### src/rtl/razor_replay_ctrl.sv
// razor_replay_ctrl: capture/check sequencer with Razor replay and flush for one decoder section.
// Every output is registered from the next state, so it follows the state entered at each edge.
module razor_replay_ctrl #(
  parameter int STAGES    = 4,
  parameter int LEN_W     = 8,
  parameter int MAX_RETRY = 3,
  parameter int CLR_CYC   = 2,
  parameter int CNT_W     = 16
) (
  input  logic              Clock,
  input  logic              nReset,
  input  logic              start,
  input  logic [LEN_W-1:0]  frame_len,
  input  logic              abort,
  input  logic [STAGES-1:0] Error_current,
  output logic              Enable,
  output logic              nClear,
  output logic              in_advance,
  output logic              busy,
  output logic              done,
  output logic              fail,
  output logic [CNT_W-1:0]  err_total,
  output logic [LEN_W-1:0]  item_idx
);

  localparam int RW = $clog2(MAX_RETRY + 1);
  localparam int CW = $clog2(CLR_CYC + 1);
  localparam logic [RW-1:0] RETRY_LAST = RW'(MAX_RETRY - 1);
  localparam logic [CW-1:0] CLR_LAST   = CW'(CLR_CYC - 1);

  typedef enum logic [2:0] {IDLE, CAPTURE, CHECK, FLUSH, DONE} state_e;

  state_e           state_q, state_d;
  logic [LEN_W-1:0] len_q, len_d;
  logic [LEN_W-1:0] idx_q, idx_d;
  logic [RW-1:0]    retry_q, retry_d;
  logic [CW-1:0]    clr_q, clr_d;
  logic [CNT_W-1:0] errcnt_q, errcnt_d;
  logic             fail_q, fail_d;
  logic             adv_d;
  logic             en_q, nclr_q, adv_q, busy_q, done_q;

  always_comb begin
    state_d  = state_q;
    len_d    = len_q;
    idx_d    = idx_q;
    retry_d  = retry_q;
    clr_d    = clr_q;
    errcnt_d = errcnt_q;
    fail_d   = fail_q;
    adv_d    = 1'b0;
    unique case (state_q)
      IDLE: begin
        if (start) begin
          len_d    = (frame_len == '0) ? LEN_W'(1) : frame_len;
          idx_d    = '0;
          errcnt_d = '0;
          fail_d   = 1'b0;
          retry_d  = '0;
          state_d  = CAPTURE;
        end
      end
      CAPTURE: begin
        if (abort) begin
          clr_d   = '0;
          fail_d  = 1'b1;
          state_d = FLUSH;
        end else begin
          state_d = CHECK;
        end
      end
      CHECK: begin
        // Abort overrides both the error replay and normal completion.
        if (abort) begin
          clr_d   = '0;
          fail_d  = 1'b1;
          state_d = FLUSH;
        end else if (|Error_current) begin
          if (errcnt_q != '1) errcnt_d = errcnt_q + 1'b1;
          retry_d = retry_q + 1'b1;
          if (retry_q == RETRY_LAST) begin
            clr_d   = '0;
            fail_d  = 1'b1;
            state_d = FLUSH;
          end else begin
            state_d = CAPTURE;
          end
        end else begin
          retry_d = '0;
          adv_d   = 1'b1;
          if (idx_q == len_q - 1'b1) begin
            state_d = DONE;
          end else begin
            idx_d   = idx_q + 1'b1;
            state_d = CAPTURE;
          end
        end
      end
      FLUSH: begin
        if (clr_q == CLR_LAST) state_d = DONE;
        else                   clr_d   = clr_q + 1'b1;
      end
      DONE:    state_d = IDLE;
      default: state_d = IDLE;
    endcase
  end

  always_ff @(posedge Clock or negedge nReset) begin
    if (!nReset) begin
      state_q  <= IDLE;
      len_q    <= LEN_W'(1);
      idx_q    <= '0;
      retry_q  <= '0;
      clr_q    <= '0;
      errcnt_q <= '0;
      fail_q   <= 1'b0;
      en_q     <= 1'b0;
      nclr_q   <= 1'b1;
      adv_q    <= 1'b0;
      busy_q   <= 1'b0;
      done_q   <= 1'b0;
    end else begin
      state_q  <= state_d;
      len_q    <= len_d;
      idx_q    <= idx_d;
      retry_q  <= retry_d;
      clr_q    <= clr_d;
      errcnt_q <= errcnt_d;
      fail_q   <= fail_d;
      en_q     <= (state_d == CAPTURE);
      nclr_q   <= (state_d != FLUSH);
      adv_q    <= adv_d;
      busy_q   <= (state_d != IDLE);
      done_q   <= (state_d == DONE);
    end
  end

  assign Enable     = en_q;
  assign nClear     = nclr_q;
  assign in_advance = adv_q;
  assign busy       = busy_q;
  assign done       = done_q;
  assign fail       = fail_q;
  assign err_total  = errcnt_q;
  assign item_idx   = idx_q;

endmodule
### config.mk
export PLATFORM = asap7
export DESIGN_NAME = razor_replay_ctrl
export DESIGN_NICKNAME = d
export VERILOG_FILES = /design/src/rtl/razor_replay_ctrl.sv
export SDC_FILE = /design/constraint.sdc
export NUM_CORES = 1
export LEC_CHECK = 0
export BUFFER_PORTS_ARGS = -buffer_cell BUFx4_ASAP7_75t_R
export CAP_MARGIN = 10
export CORE_MARGIN = 1
export CORE_UTILIZATION = 40
export CORNER = BC
export DETAILED_ROUTE_END_ITERATION = 8
export PLACE_DENSITY = 0.67
export SETUP_SLACK_MARGIN = 10.0
export SYNTH_ARGS = -nofsm -noshare
export SYNTH_HDL_FRONTEND = slang
export SYNTH_SLANG_ARGS = --single-unit
export TNS_END_PERCENT = 10
### constraint.sdc
# times in ps, capacitances in fF
create_clock -name Clock -period 250 [get_ports Clock]
set_input_delay 50 -clock Clock [delete_from_list [all_inputs] [get_ports Clock]]
set_output_delay 50 -clock Clock [all_outputs]
set_load 1 [all_outputs]
==> results of run 1 <==
-- flip-flops by register name (all words and copies together), names as in the netlist, 2 cells and up --
register / cells
clr_q: 2
err_total: 16
item_idx: 8
len_q: 8
retry_q: 2
state_q: 2
-- synth_stat cells, drive strengths merged --
| master | n | share of area, % |
|---|---|---|
| AO32 | 2 | 0.61 |
| AND3 | 9 | 2.4 |
| NOR2 | 13 | 3.0 |
| NOR3 | 1 | 0.42 |
| BUF | 12 | 2.7 |
| AND2 | 8 | 2.0 |
| INV | 40 | 4.6 |
| TIEHI | 1 | 0.11 |
| AND4 | 5 | 1.4 |
| OA21 | 11 | 2.9 |
| OR2 | 9 | 2.1 |
| OR3 | 13 | 3.5 |
| NAND2 | 13 | 3.0 |
| OR4 | 12 | 3.3 |
| OR5 | 4 | 1.2 |
| XOR2 | 6 | 2.5 |
| XNOR2 | 6 | 2.5 |
| AO21 | 32 | 7.3 |
| AOI22 | 1 | 0.38 |
| AOI211 | 4 | 1.8 |
| AOI21 | 7 | 2.1 |
| OAI21 | 18 | 5.5 |
| DFFASRHQN | 44 | 43 |
| OA211 | 4 | 1.2 |
-- per-layer routing --
metal,vias to the layer above,wire length (um)
M5,0,26
M7,-,0
M2,1515,271
M3,141,338
M6,0,0
M1,1090,-
M4,25,66
-- metrics by stage --
step | hold slack [ps] | power (mW) | instances | area [sq um] | util (%)
after global routing | 16.1 | 1.30 | 447 | 48.1 | 52.4
after detailed placement | 38.7 | 1.12 | 436 | 47.2 | 51.3
after floorplan | 24.2 | 0.976 | 318 | 40.3 | -
after global placement | 38.0 | 1.11 | 436 | 47.2 | 51.3
final | 18.5 | 1.25 | 447 | 48.1 | 52.4
after CTS | 19.9 | 1.25 | 444 | 47.8 | 52.1
-- critical path, delay by kind of cell, from the launching register on --
family / cells / cell delay (ps)
AOI/OAI and AO/OA: 2 / 41
and+or+nand+nor: 3 / 70
xor gates and xnor gates: 2 / 53
DFF: 1 / 52
-- cells by family (layout without fill, tap and decap cells) --
family,after synthesis,in the layout,share of synthesized area (%)
buffers and inverters,52,111,7.29
xor gates and xnor gates,12,12,5.02
other,1,44,0.114
DFF,44,44,43.5
and+or+nand+nor,87,87,22.2
AOI/OAI and AO/OA,79,79,21.9
-- report_power, final --
part / total, mW / internal (mW) / switching, mW
Sequential: 0.386 / 0.316 / 0.0696
Combinational: 0.724 / 0.381 / 0.343
Clock: 0.138 / 0.0552 / 0.0830
Total: 1.25 / 0.752 / 0.496
-- worst max path at each step --
stage	to	slack, ps	depth (start not counted)
CTS	err_total[14]	14	7
detailed placement	err_total[14]	18	7
floorplan	item_idx[7]	22	7
global route	item_idx[3]	13	7
global placement	err_total[14]	21	7
finish	item_idx[3]	19	7
-- area by class of cell --
cell class,count,area [sq um]
inverter,40,1.75
sequential,44,16.7
multi-input combinational,178,18.9
tap,70,2.04
fill,498,43.8
timing repair buffer,63,6.17
clock buffer,8,0.685
tie,44,1.92
-- what timing repair did --
action / CTS / global route
hold buffers: 0 / 0
setup buffers: 0 / 3
endpoints found under the setup margin: 0 / 2
==> out/summary.txt, run 1 <==
antenna viol nets, final -> 0
Setup WS post-layout -> 19.3 ps
Die Wd -> 11.8 um
sequential fraction of the synthesis area -> 43.5%
Core Rows -> 35
Worst R2R End -> item_idx[3]
Reg2Reg Depth -> 7
Routed WL per cell -> 1.57 um
clock sink count -> 44
leakage -> 25.2 nW
GR Util M3 -> 12.7%
maximum root-to-sink buffer count -> 2
Starting Density -> 41.8%
Setup CP Type -> reg2reg
outcome -> completed
final wirelength -> 702 um
DR DRC count -> 0
required time worst endpoint -> 277 ps
I/O Pins -> 46
Core Area -> 91.9 sq um
Cell Pwr Density -> 25900 mW/mm^2
Final Setup Violations -> 0
vias per inst -> 6.20
worst hold path class -> in2async
Critical Path AT -> 257 ps
maximum vdd drop -> 5.27 mV
Critical Path Start Type -> flop
Max FO, Critical Path -> 5
CP Launch Point -> len_q[2]
synth unique cells -> 34
reg2reg setup slack -> 19 ps
busiest grt layer -> M2
Slew HR -> 74.2%
M2 Resource Use GR -> 14.7%
CTS H-tree depth -> 2
Die ar. -> 139 sq um
remaining global-route overflow -> 0
Clock Latency Late Sink -> 41 ps
Max Cap Viol -> 0
vias -> 2771
Max Clock Freq -> 4330 MHz
vias in the first global route -> 2521
Tmin final -> 231 ps
global-route usage over all layers -> 6.42%
worst slew pin tran -> 82.5 ps
Post-Synthesis Cells -> 275
mapped cell area -> 38.4 sq um
first-pass GRT wire length -> 1.17 mm
#FFs+latches synth -> 44
Num CTS Buffers -> 5
Layout area overhead -> 25.3%
Max stage delay cell, worst path -> DFFASRHQNx1
Final Cycle Share -> 92.3%
# diodes -> 0
initial drt markers -> 74
Syn Area/Cell -> 0.140 sq um
Final Hold Viols -> 0
Yosys warnings -> 1
clk slew on worst S/H paths -> 27 ps
First-pass DRT Iterations -> 3
clk root buf -> BUFx2
crit-path max cell delay -> 52 ps
commonest non-fill, non-tap cell in the layout -> BUFx4
Post-CTS Resized -> 0
element type at the critical path end -> flop
Clock Skew -> 4.68 ps
final-stage net count -> 392
most frequent cells in the layout -> BUFx4, DFFASRHQNx1, TIEHIx1
# port buffers -> 45
HPWL Detailed -> 545 um
RSZ-0062 raised after global routing -> no
Pins Over Slew Limit -> 0
CTS tree -> built
fraction of layout cells with a size suffix above 1 -> 34.5%
dpl ws -> 18.0 ps
largest net degree at the start of global routing -> 45
Die H -> 11.8 um
setup TNS -> 0 ps
crit-path cells -> XNOR2x2 -> XOR2x2 -> AO32x1 -> AND4x2 -> AO21x1 -> OR2x2 -> AND3x1
Routability Congestion -> 0.508
worst r2r src -> len_q[2]
M4 usage in global routing -> 2.44%
Power figures use the tool's default switching activity.
==> run 2, diff against run 1 <==
--- a/config.mk
+++ b/config.mk
@@ -5,13 +5,14 @@
 export SDC_FILE = /design/constraint.sdc
 export NUM_CORES = 1
 export LEC_CHECK = 0
+export ABC_AREA = 1
 export BUFFER_PORTS_ARGS = -buffer_cell BUFx4_ASAP7_75t_R
 export CAP_MARGIN = 10
 export CORE_MARGIN = 1
 export CORE_UTILIZATION = 40
 export CORNER = BC
 export DETAILED_ROUTE_END_ITERATION = 8
-export PLACE_DENSITY = 0.67
+export PLACE_DENSITY = 0.66
 export SETUP_SLACK_MARGIN = 10.0
 export SYNTH_ARGS = -nofsm -noshare
 export SYNTH_HDL_FRONTEND = slang
==> out/summary.txt, run 2 <==
CTS H-tree depth -> 2
count leader, synth -> NAND2x1
Final Setup Violations -> 0
final wirelength -> 867 um
Routed WL per cell -> 1.55 um
HPWL Detailed -> 644 um
cell taking the most area after synthesis -> DFFASRHQNx1
Core Util, Final -> 50.8%
first-pass GRT wire length -> 1.40 mm
Num CTS Buffers -> 5
Core Rows -> 40
top-area cell type share of the netlist area -> 35.2%
maximum root-to-sink buffer count -> 2
First-pass DRT Iterations -> 2
Max Cap Viol -> 0
Final Hold Viols -> 0
Max FO, Critical Path -> 5
clk slew on worst S/H paths -> 21 ps
Simple-Gate Fraction of Synth Area -> 34.7%
CTS tree -> built
Layout area overhead -> 25.6%
clock sink count -> 44
main combinational cell family by area after synthesis -> simple AND/OR/NAND/NOR gates
crit-path cells -> NAND3x2 -> NOR2x2 -> XOR2x2 -> XOR2x2 -> NOR2x2 -> NAND2x1 -> OA21x2 -> BUFx6f -> NAND2x1 -> OAI21x1
setup TNS -> 0 ps
Core Area -> 117 sq um
max FFs per register -> 16
remaining global-route overflow -> 0
worst hold path class -> in2async
outcome -> completed
clk root buf -> BUFx4
post-cts hold buffer count -> 0
Async S/R FF share, synth -> 100%
Max stage delay cell, worst path -> DFFASRHQNx1
post-synthesis xor/xnor area fraction -> 4.06%
commonest non-fill, non-tap cell in the layout -> NAND2x1
global-route usage over all layers -> 6.42%
#FFs+latches synth -> 44
Reg2Reg Depth -> 10
# port buffers -> 45
Tmin final -> 240 ps
most frequent cells in the layout -> NAND2x1, BUFx4, INVx1
Clock Latency Late Sink -> 44 ps
Routability Congestion -> 0.524
vias in the first global route -> 3057
fraction of layout cells with a size suffix above 1 -> 36.2%
Die ar. -> 166 sq um
vias per inst -> 5.78
sequential fraction of the synthesis area -> 35.2%
element type at the critical path end -> flop
required time worst endpoint -> 280 ps
synth unique cells -> 33
Setup CP Type -> reg2reg
maximum vdd drop -> 8.93 mV
mapped cell area -> 47.4 sq um
largest net degree at the start of global routing -> 45
antenna viol nets, final -> 0
Max Clock Freq -> 4160 MHz
crit-path max cell delay -> 55 ps
Post-Synthesis Cells -> 355
Starting Density -> 40.4%
I/O Pins -> 46
Clock Skew -> 3.68 ps
Die H -> 12.9 um
Cell Pwr Density -> 22100 mW/mm^2
leakage -> 34.2 nW
synth top area cells -> DFFASRHQNx1, NAND2x1, OAI21x1
Slew HR -> 72.5%
Critical Path Start Type -> flop
Final Cycle Share -> 96.2%
top_reg_cell synth -> DFFASRHQNx1
vias -> 3228
RSZ-0062 raised after global routing -> yes
DR DRC count -> 0
Die Wd -> 12.9 um
Compound-Gate Fraction of Synth Area -> 16.1%
final-stage net count -> 493
initial drt markers -> 63
Yosys warnings -> 1
Commonest cells post-synth -> NAND2x1, INVx1, DFFASRHQNx1
# diodes -> 0
Adder-Cell Fraction of Synth Area -> 0%
worst slew pin tran -> 87.9 ps
Syn Area/Cell -> 0.134 sq um
Pins Over Slew Limit -> 0
Critical Path AT -> 271 ps
run 2: cell count changes in the layout (fill, tap and decap cells not counted), moves of 11 or more:
cell / delta
NAND2x1: +41
AO21x1: -22
NAND2x2: +22
BUFx3: +17
NOR2x1: +15
OAI21x1: +15
AND3x1: +11
run 2: critical path: cells and delay by family, from the launching register on:
family | cells | cell delay [ps]
xor gates and xnor gates | 2 | 51
DFF | 1 | 55
and+or+nand+nor | 5 | 73
AOI/OAI and AO/OA | 2 | 30
buffers and inverters | 1 | 17
run 2: final timing paths:
path	from	endpoint	slack (ps)
max in group asynchronous	nReset	nClear	191
worst min register to register	clr_q[1]	clr_q[1]	40
min in group Clock	frame_len[0]	len_q[0]	23
worst max register to register	len_q[0]	item_idx[4]	10
worst min-delay path	nReset	item_idx[4]	19
worst max-delay path	len_q[0]	item_idx[4]	10
run 2: area by class of cell:
class	instances	area, sq um
clock buffers	5	0.510
clock inverters	3	0.277
fillers	622	57.6
inverters	56	2.55
multi-input cells	238	26.5
flip-flops and latches	44	16.7
well taps	80	2.33
tie cells	44	1.92
repair buffers	88	8.79
run 2: cells by family after synthesis:
| group | count (synthesis) |
|---|---|
| compound gates | 69 |
| xor+xnor | 12 |
| buf+inv | 72 |
| flops | 44 |
| other cells | 1 |
| simple gates | 157 |
run 2: report_power, final:
part           switching, mW  internal (mW)
registers             0.0612          0.292
logic                  0.434          0.372
clock network         0.0991         0.0572
run 2: stage by stage:
stage	std cells	setup WS (ps)	power, mW	area [sq um]	hold slack [ps]
after floorplan	398	2.14	1.01	49.3	24.2
after global placement	528	11.9	1.10	56.1	40.0
after detailed placement	528	10.9	1.10	56.1	40.8
after CTS	537	9.09	1.26	57.0	21.1
after global routing	558	3.71	1.37	59.6	21.1
final	558	9.60	1.32	59.6	19.4
run 2: what timing repair did:
item / CTS / global route
endpoints found under the setup margin: 10 / 24
pin swaps: 0 / 17
setup buffers: 1 / 19
resized for setup: 0 / 17
cloned: 0 / 2
run 2: layer usage:
layer  vias to the layer above  track usage (%)  wire length (um)  share of wire (%)
M1                        1304                -                 -                  -
M2                        1762             14.4               323                 37
M3                         130             13.4               463                 53
M4                          32             1.86                58                6.7
M5                           0             1.57                21                2.4
M6                           0                0                 0                  0
M7                           -                0                 0                  0
==> run 3, diff against run 2 <==
--- a/config.mk
+++ b/config.mk
@@ -5,14 +5,14 @@
 export SDC_FILE = /design/constraint.sdc
 export NUM_CORES = 1
 export LEC_CHECK = 0
-export ABC_AREA = 1
 export BUFFER_PORTS_ARGS = -buffer_cell BUFx4_ASAP7_75t_R
 export CAP_MARGIN = 10
 export CORE_MARGIN = 1
 export CORE_UTILIZATION = 40
 export CORNER = BC
 export DETAILED_ROUTE_END_ITERATION = 8
-export PLACE_DENSITY = 0.66
+export MAX_ROUTING_LAYER = M5
+export PLACE_DENSITY = 0.67
 export SETUP_SLACK_MARGIN = 10.0
 export SYNTH_ARGS = -nofsm -noshare
 export SYNTH_HDL_FRONTEND = slang
==> out/summary.txt, run 3 (synthesis results as in run 1) <==
CTS tree -> built
maximum vdd drop -> 5.26 mV
Max stage delay cell, worst path -> DFFASRHQNx1
required time worst endpoint -> 282 ps
outcome -> completed
element type at the critical path end -> flop
vias in the first global route -> 2676
Final Hold Viols -> 0
Sw Share -> 39.7%
Max Cap Viol -> 0
Tmin final -> 231 ps
most frequent CP cell -> XNOR2x2
Final Cycle Share -> 92.2%
Pins Over Slew Limit -> 0
setup TNS -> 0 ps
Layout area overhead -> 25.6%
Routability Congestion -> 0.553
final wirelength -> 713 um
Clock Latency Late Sink -> 41 ps
M4 wire length -> 55 um
CP Launch Point -> item_idx[2]
commonest non-fill, non-tap cell in the layout -> BUFx4
final-stage net count -> 392
fraction of layout cells with a size suffix above 1 -> 34.5%
Clock Skew -> 4.17 ps
crit-path max cell delay -> 53 ps
Critical Path Start Type -> flop
clk root buf -> BUFx2
RSZ-0062 raised after global routing -> no
Num CTS Buffers -> 5
# port buffers -> 45
Sequential Power Share -> 30.5%
Die H -> 11.8 um
Core Area -> 91.9 sq um
CTS H-tree depth -> 2
antenna viol nets, final -> 0
leakage -> 25.3 nW
global-route usage over all layers -> 8.57%
first-pass GRT wire length -> 1.20 mm
Final Setup Violations -> 0
vias per inst -> 6.24
M2 WL -> 280 um
# diodes -> 0
Max FO, Critical Path -> 5
maximum root-to-sink buffer count -> 2
I/O Pins -> 46
First-pass DRT Iterations -> 3
worst r2r src -> item_idx[2]
most frequent cells in the layout -> BUFx4, DFFASRHQNx1, TIEHIx1
Critical Path AT -> 262 ps
DR DRC count -> 0
Post-CTS Resized -> 0
Slew HR -> 73.7%
worst hold path class -> in2async
post-cts hold buffer count -> 0
crit-path cells -> XNOR2x2 -> XOR2x2 -> AO32x1 -> AND4x2 -> AOI211x1 -> XNOR2x2 -> AND2x2
Cell Pwr Density -> 26200 mW/mm^2
remaining global-route overflow -> 0
M3 routed WL -> 356 um
Reg2Reg Depth -> 7
Starting Density -> 41.8%
Hold Worst Slack -> 18.9 ps
Routed WL per cell -> 1.60 um
Pint -> 762 uW
Die Wd -> 11.8 um
Worst R2R End -> item_idx[1]
Clk pwr share -> 12.2%
clk slew on worst S/H paths -> 30 ps
Max Clock Freq -> 4340 MHz
switching power -> 501 uW
HPWL Detailed -> 555 um
Setup CP Type -> reg2reg
reg2reg setup slack -> 19 ps
clock sink count -> 44
max FFs per register -> 16
Core Rows -> 35
vias -> 2789
largest net degree at the start of global routing -> 45
power share of the combinational group -> 57.3%
worst slew pin tran -> 84.1 ps
initial drt markers -> 34
Die ar. -> 139 sq um
[run 3: changes by cell type in the layout (fill, tap and decap cells not counted), moves of 8 or more]
cell	previous run	this run
AO21x1	9	31
OAI21x1	33	18
NAND2x2	22	0
OR2x2	1	9
AND3x1	18	7
NOR2x1	28	13
NAND2x1	54	13
BUFx3	35	18
INVx1	49	40
[run 3: power by group through the flow]
stage / clock network (mW) / registers (mW) / logic [mW]
floorplan: 0 / 0.391 / 0.585
global placement: 0 / 0.392 / 0.721
detailed placement: 0 / 0.392 / 0.726
CTS: 0.157 / 0.386 / 0.727
global route: 0.165 / 0.391 / 0.761
finish: 0.154 / 0.385 / 0.723
[run 3: cell type report]
type	instances	area (sq um)
fillers	517	43.7
multi-input cells	178	18.9
flip-flops and latches	44	16.7
repair buffers	63	6.17
well taps	70	2.04
tie cells	44	1.92
inverters	40	1.75
clock buffers	7	0.714
clock inverters	1	0.0729
[run 3: per-stage QoR]
| stage | total power, mW | std cells | util (%) | area [sq um] | setup slack (ps) |
|---|---|---|---|---|---|
| after floorplan | 0.976 | 318 | - | 40.3 | 21.8 |
| after global placement | 1.11 | 436 | 51.3 | 47.2 | 21.2 |
| after detailed placement | 1.12 | 436 | 51.3 | 47.2 | 18.8 |
| after CTS | 1.27 | 444 | 52.2 | 47.9 | 13.9 |
| after global routing | 1.32 | 447 | 52.5 | 48.2 | 13.0 |
| final | 1.26 | 447 | 52.5 | 48.2 | 19.4 |
[run 3: how the worst max path moves through the flow]
stage	cells past startpoint	end
5_1_grt	7	err_total[14]
4_1_cts	7	err_total[14]
3_5_place_dp	7	err_total[14]
3_3_place_gp	7	err_total[14]
6_report	7	item_idx[1]
2_1_floorplan	7	item_idx[7]
[run 3: routing by layer]
metal | vias up | track usage [%] | part of all wire [%]
M1 | 1090 | - | -
M5 | 0 | 1.59 | 2.9
M2 | 1537 | 15.0 | 39
M7 | - | - | 0
M6 | 0 | - | 0
M4 | 27 | 1.92 | 7.7
M3 | 135 | 13.6 | 50
[run 3: timing repair]
item	CTS	global route
endpoints found under the hold margin	0	0
setup buffers	0	3
setup endpoints to repair	0	2
[run 3: critical path, delay by kind of cell (launching register included)]
family | cells | cell delay (ps)
XOR/XNOR | 3 | 79
AO/OA/AOI/OAI | 2 | 40
flip-flops | 1 | 53
AND/OR/NAND/NOR | 2 | 47
